$ cat src/rtl/riesgos_pkg.sv
// Shared constants and state encoding for the pipeline hazard controller.
package riesgos_pkg;
  localparam int REG_W       = 4;
  localparam int STALL_CNT_W = 16;

  typedef enum logic [1:0] {
    RUN      = 2'd0,
    FLUSH    = 2'd1,
    MEM_WAIT = 2'd2
  } estado_t;
endpackage

$ cat src/rtl/control_riesgos_contador_sat.sv
// Saturating up-counter with synchronous clear; clear wins over enable.
module contador_sat #(
  parameter int W = 8
) (
  input  logic         clk,
  input  logic         rst,
  input  logic         en,
  input  logic         clr,
  output logic [W-1:0] q
);
  logic [W-1:0] q_reg;

  always_ff @(posedge clk) begin
    if (rst || clr) begin
      q_reg <= '0;
    end else if (en && (q_reg != '1)) begin
      q_reg <= q_reg + W'(1);
    end
  end

  assign q = q_reg;
endmodule

$ cat src/rtl/control_riesgos.sv
// Hazard/stall controller: load-use bubble, taken-branch flush with fetch shadow,
// and data-memory freeze with timeout. Outputs are Mealy and forced to 0 during rst.
module control_riesgos
  import riesgos_pkg::*;
#(
  parameter int BRANCH_SHADOW = 1,
  parameter int MEM_TIMEOUT   = 15
) (
  input  logic                   clk,
  input  logic                   rst,
  input  logic [REG_W-1:0]       Ra_F_Reg,
  input  logic                   RE_A_F_Reg,
  input  logic [REG_W-1:0]       Rb_F_Reg,
  input  logic                   RE_B_F_Reg,
  input  logic [REG_W-1:0]       Robj_Reg_Exe,
  input  logic                   WE_Reg_Exe,
  input  logic                   mem_RE_Reg_Exe,
  input  logic                   branch_taken_Exe,
  input  logic                   mem_req,
  input  logic                   mem_ready,
  output logic                   stall_PC,
  output logic                   stall_F_Reg,
  output logic                   stall_Reg_Exe,
  output logic                   stall_Exe_Mem,
  output logic                   flush_F_Reg,
  output logic                   flush_Reg_Exe,
  output logic                   bubble_Mem_WB,
  output logic                   mem_error,
  output logic [STALL_CNT_W-1:0] stall_count
);
  estado_t                 state_reg, state_next;
  logic [1:0]              shadow_reg, shadow_next;
  logic                    err_reg;
  logic [7:0]              wait_cnt;
  logic [STALL_CNT_W-1:0]  stall_cnt_q;
  logic                    lu, freeze, lu_stall, fl_f, fl_re, timeout;

  assign lu = mem_RE_Reg_Exe & WE_Reg_Exe &
              ((RE_A_F_Reg & (Ra_F_Reg == Robj_Reg_Exe)) |
               (RE_B_F_Reg & (Rb_F_Reg == Robj_Reg_Exe)));

  always_comb begin
    state_next  = state_reg;
    shadow_next = shadow_reg;
    freeze      = 1'b0;
    lu_stall    = 1'b0;
    fl_f        = 1'b0;
    fl_re       = 1'b0;
    timeout     = 1'b0;
    case (state_reg)
      MEM_WAIT: begin
        if (mem_ready) begin
          state_next = RUN;
        end else if (wait_cnt == 8'(MEM_TIMEOUT)) begin
          timeout    = 1'b1;
          state_next = RUN;
        end else begin
          freeze = 1'b1;
        end
      end
      default: begin
        if (mem_req && !mem_ready) begin
          freeze     = 1'b1;
          state_next = MEM_WAIT;
        end else if (branch_taken_Exe) begin
          fl_f        = 1'b1;
          fl_re       = 1'b1;
          shadow_next = 2'(BRANCH_SHADOW);
          state_next  = (BRANCH_SHADOW == 0) ? RUN : FLUSH;
        end else if (state_reg == FLUSH) begin
          // Reg holds a wrong-path instruction, so lu is ignored here.
          fl_f        = 1'b1;
          shadow_next = shadow_reg - 2'd1;
          if (shadow_reg == 2'd1) state_next = RUN;
        end else if (lu) begin
          lu_stall = 1'b1;
          fl_re    = 1'b1;
        end
      end
    endcase
  end

  always_ff @(posedge clk) begin
    if (rst) begin
      state_reg  <= RUN;
      shadow_reg <= 2'd0;
      err_reg    <= 1'b0;
    end else begin
      state_reg  <= state_next;
      shadow_reg <= shadow_next;
      if (timeout) err_reg <= 1'b1;
    end
  end

  // wait_cnt sits at 0 outside a freeze, so the first freeze cycle loads it to 1.
  contador_sat #(.W(8)) u_wait_cnt (
    .clk (clk),
    .rst (rst),
    .en  (freeze),
    .clr (!freeze),
    .q   (wait_cnt)
  );

  contador_sat #(.W(STALL_CNT_W)) u_stall_cnt (
    .clk (clk),
    .rst (rst),
    .en  (freeze | lu_stall),
    .clr (1'b0),
    .q   (stall_cnt_q)
  );

  assign stall_PC      = !rst & (freeze | lu_stall);
  assign stall_F_Reg   = !rst & (freeze | lu_stall);
  assign stall_Reg_Exe = !rst & freeze;
  assign stall_Exe_Mem = !rst & freeze;
  assign bubble_Mem_WB = !rst & freeze;
  assign flush_F_Reg   = !rst & fl_f;
  assign flush_Reg_Exe = !rst & fl_re;
  assign mem_error     = !rst & (err_reg | timeout);
  assign stall_count   = rst ? '0 : stall_cnt_q;
endmodule

$ cat config.mk
export PLATFORM = ihp-sg13g2
export DESIGN_NAME = control_riesgos
export DESIGN_NICKNAME = d
export VERILOG_FILES = /design/src/rtl/riesgos_pkg.sv /design/src/rtl/control_riesgos_contador_sat.sv /design/src/rtl/control_riesgos.sv
export SDC_FILE = /design/constraint.sdc
export NUM_CORES = 1
export LEC_CHECK = 0
export BUFFER_PORTS_ARGS = -buffer_cell sg13g2_buf_1
export CELL_PAD_IN_SITES_DETAIL_PLACEMENT = 1
export CELL_PAD_IN_SITES_GLOBAL_PLACEMENT = 1
export CORE_AREA = 18 18 114 117
export CTS_CLUSTER_DIAMETER = 120
export DETAILED_ROUTE_END_ITERATION = 8
export DIE_AREA = 0 0 132 135
export PLACE_DENSITY = 0.79
export SYNTH_ARGS = -nofsm -noshare
export SYNTH_HDL_FRONTEND = slang
export SYNTH_HIERARCHICAL = 1
export SYNTH_SLANG_ARGS = --single-unit
$ cat constraint.sdc
create_clock -name clk -period 1.89 [get_ports clk]
set_clock_uncertainty 0.15 [all_clocks]
set_input_delay 0 -clock clk [delete_from_list [all_inputs] [get_ports clk]]
set_output_delay 0 -clock clk [all_outputs]
set_load 0.03 [all_outputs]
==> run summary <==
Hold worst-path end -> state_reg[0]$_SDFFE_PP0P_
R2r endpoint -> u_stall_cnt/q[10]$_SDFFE_PP0P_
Hold depth -> 5
Number of flip-flops in the largest register -> 16
Chip Height -> 135 um
Routed Wire Length -> 7.09 mm
Fin cells -> 317
Req. time, crit path -> 1830 ps
Worst Tran Pin Value -> 328 ps
Setup TNS Final -> 0 ps
CTS Buf Count -> 9
Slowest Stage Delay on Critical Path -> 220 ps
Root Driver -> buf_4
TritonCTS clock tree -> built
Crit-path cells -> nor2b_2 > buf_1 > nor2_1 > nand2_2 > o21ai_1 > buf_2 > buf_1 > inv_1 > or3_1 > or4_1 > o21ai_1
Starting Density -> 38.2%
Cells after Synth -> 232
Crit path buffers/inverters -> 4
Sequential fraction of the synthesis area -> 41.2%
Yosys top cell area share -> 41.2%
Most used DFF post-synth -> dfrbpq_1
Distinct cell type count after synthesis -> 34
Tap Count -> 0
Synth warn -> 5
Total grt overflow -> 0
CP endpoint kind -> flop
R2r setup slk -> 160 ps
P per Cell Area -> 311 nW/um2
IO Port Bufs -> 44
Largest net degree at the start of global routing -> 9
Max Freq -> 577 MHz
Internal Power -> 1.06 mW
Reg2reg start -> state_reg[1]$_SDFFE_PP0P_
Multi-input gate area -> 1820 um2
H-Tree Level Count -> 3
WP data arrival -> 1670 ps
Critical Path Start Type -> flop
Antenna violations before repair -> 0
Worst skew pair latency -> 220 ps
Hold_sp -> mem_req
DR DRC count -> 0
Status -> completed
Max_cap viols -> 0
Clk slew on worst S/H paths -> 40 ps
Register area -> 1420 um2
Finished Core Util -> 45.6%
Final ANT Viol Nets -> 0
First-pass GRT wire length -> 11.4 mm
CP max-delay cell -> dfrbpq_2
Die span in x -> 132 um
Relative slew slack -> 86.9%
P_leak -> 285 nW
Max-fanout violation count -> 0
Period utilisation layout -> 91.6%
Area Growth Syn to Fin -> 19.4%
Syn_area_per_cell -> 14.9 um2
Mapped Area -> 3450 um2
Final Max Tran Viols -> 0
Die area -> 17800 um2
Clock share of power -> 26.1%
Filler cell count -> 684
Antenna Cells -> 0
Ranking of synthesized cells by area -> dfrbpq_1 (41%), a21oi_1 (6.3%), nor2b_1 (6.3%)
DRT Pass-1 Iters -> 4
Post-route minimum period -> 1730 ps
Switching Share -> 17.2%
Placed insts -> 297
Vias/cell -> 5.49
NumNets Final -> 337
Reported net switching power -> 220 uW
Wirelength per Cell -> 22.4 um
Max FO, Critical Path -> 7
Setup CP Type -> reg -> reg
Reg power frac -> 66.2%
Vias in the first global route -> 1806
Fin. Hold Viols -> 0
Peak VDD IR -> 0.00191 V
Flops & latches, synth -> 29
Post-synth top area cell -> dfrbpq_1
Worst hold path type -> in -> reg
Core area -> 9030 um2
Max clock buf depth -> 2
Initial DRC count -> 96
Clock sink total -> 29
Via count -> 1741
DP HPWL -> 5.45 mm
Commonest cells post-synth -> dfrbpq_1 (29), a21oi_1 (24), nor2b_1 (24)
I/O pin cnt -> 45
Family with the most delay on the worst path -> simple AND/OR/NAND/NOR gates
Comb pwr share -> 7.7%
Most common cell in the netlist -> dfrbpq_1
R2R depth -> 11
Row count -> 25
All-Layer GR Usage -> 5.74%
GPL Wtd Cong -> 0.473
RSZ-0062 raised after global routing -> false
Share of cells above drive strength 1 -> 6.94%
Final setup violating endpoints -> 0
==> cell families after synthesis <==
logic type	share of synthesized area, %
compound gates	10.7
xor+xnor	3.37
buf+inv	5.16
flops	41.2
mux	1.58
other cells	0.842
simple gates	37.1
==> per-stage QoR <==
| stage | power (mW) | worst slack [ps] | hold WS [ps] | cell area, um2 |
|---|---|---|---|---|
| 2_1_floorplan | 0.917 | 284 | -15.0 | 3650 |
| 3_3_place_gp | 0.942 | 157 | 113 | 3870 |
| 3_5_place_dp | 0.944 | 86.2 | 111 | 3870 |
| 4_1_cts | 1.29 | 75.5 | 120 | 4080 |
| 5_1_grt | 1.33 | 26.5 | 155 | 4120 |
| 6_report | 1.28 | 158 | 124 | 4120 |
==> how the worst max path moves through the flow <==
stage	from	cells past startpoint	to	slack [ps]
floorplan	state_reg[0]$_SDFFE_PP0P_	8	u_stall_cnt/q[11]$_SDFFE_PP0P_	280
global placement	state_reg[0]$_SDFFE_PP0P_	8	u_stall_cnt/q[11]$_SDFFE_PP0P_	160
detailed placement	state_reg[0]$_SDFFE_PP0P_	9	u_stall_cnt/q[10]$_SDFFE_PP0P_	90
CTS	state_reg[1]$_SDFFE_PP0P_	9	u_stall_cnt/q[10]$_SDFFE_PP0P_	80
global route	state_reg[0]$_SDFFE_PP0P_	10	u_stall_cnt/q[6]$_SDFFE_PP0P_	30
finish	state_reg[1]$_SDFFE_PP0P_	11	u_stall_cnt/q[10]$_SDFFE_PP0P_	160
==> repair_timing <==
action / in CTS / in global routing
hold buffers: 4 / 0
resized for setup: 0 / 1
setup buffers: 0 / 4
hold endpoints to repair: 5 / 0
endpoints found under the setup margin: 0 / 11
==> tightest hold or removal path: stages <==
cell      delay, ps
buf_1            70
nor2b_1         190
nor2_1          100
nand2b_1         60
a21oi_1          40
==> final cells by class <==
| type | instances | share of cell area, % |
|---|---|---|
| inverters | 9 | 1.19 |
| multi-input cells | 179 | 44.2 |
| flip-flops and latches | 29 | 34.6 |
| clock inverters | 3 | 0.397 |
| clock buffers | 9 | 3.17 |
| repair buffers | 57 | 11.0 |
| tie cells | 31 | 5.46 |
==> per-layer routing <==
metal	up-vias	wire (um)	global-route usage (%)
Metal5	-	0	0
Metal4	0	23	0
Metal3	10	2600	7.56
Metal2	766	4470	16.8
Metal1	965	-	-
==> power by group through the flow <==
stage	combinational [mW]	clock [mW]	sequential [mW]
2_1_floorplan	0.0636	0	0.853
3_3_place_gp	0.0874	0	0.854
3_5_place_dp	0.0895	0	0.855
4_1_cts	0.0951	0.349	0.845
5_1_grt	0.110	0.377	0.847
6_report	0.0983	0.334	0.847
==> layout by cell type, fill, tap and decap left out, types with 7 or more instances in the layout <==
cell      netlist  final
buf_1           6     52
tiehi           3     29
dfrbpq_1       29     28
nor2b_1        24     24
a21oi_1        24     24
nor2_1         19     19
nor3_1         17     17
o21ai_1        14     14
inv_1           9     12
and4_1          9      9
buf_4           2      9
nand2_1         8      8
nand4_1         7      7
nand3_1         7      7
and2_1          7      7
Note: power is estimated with default switching activity, not from simulation.
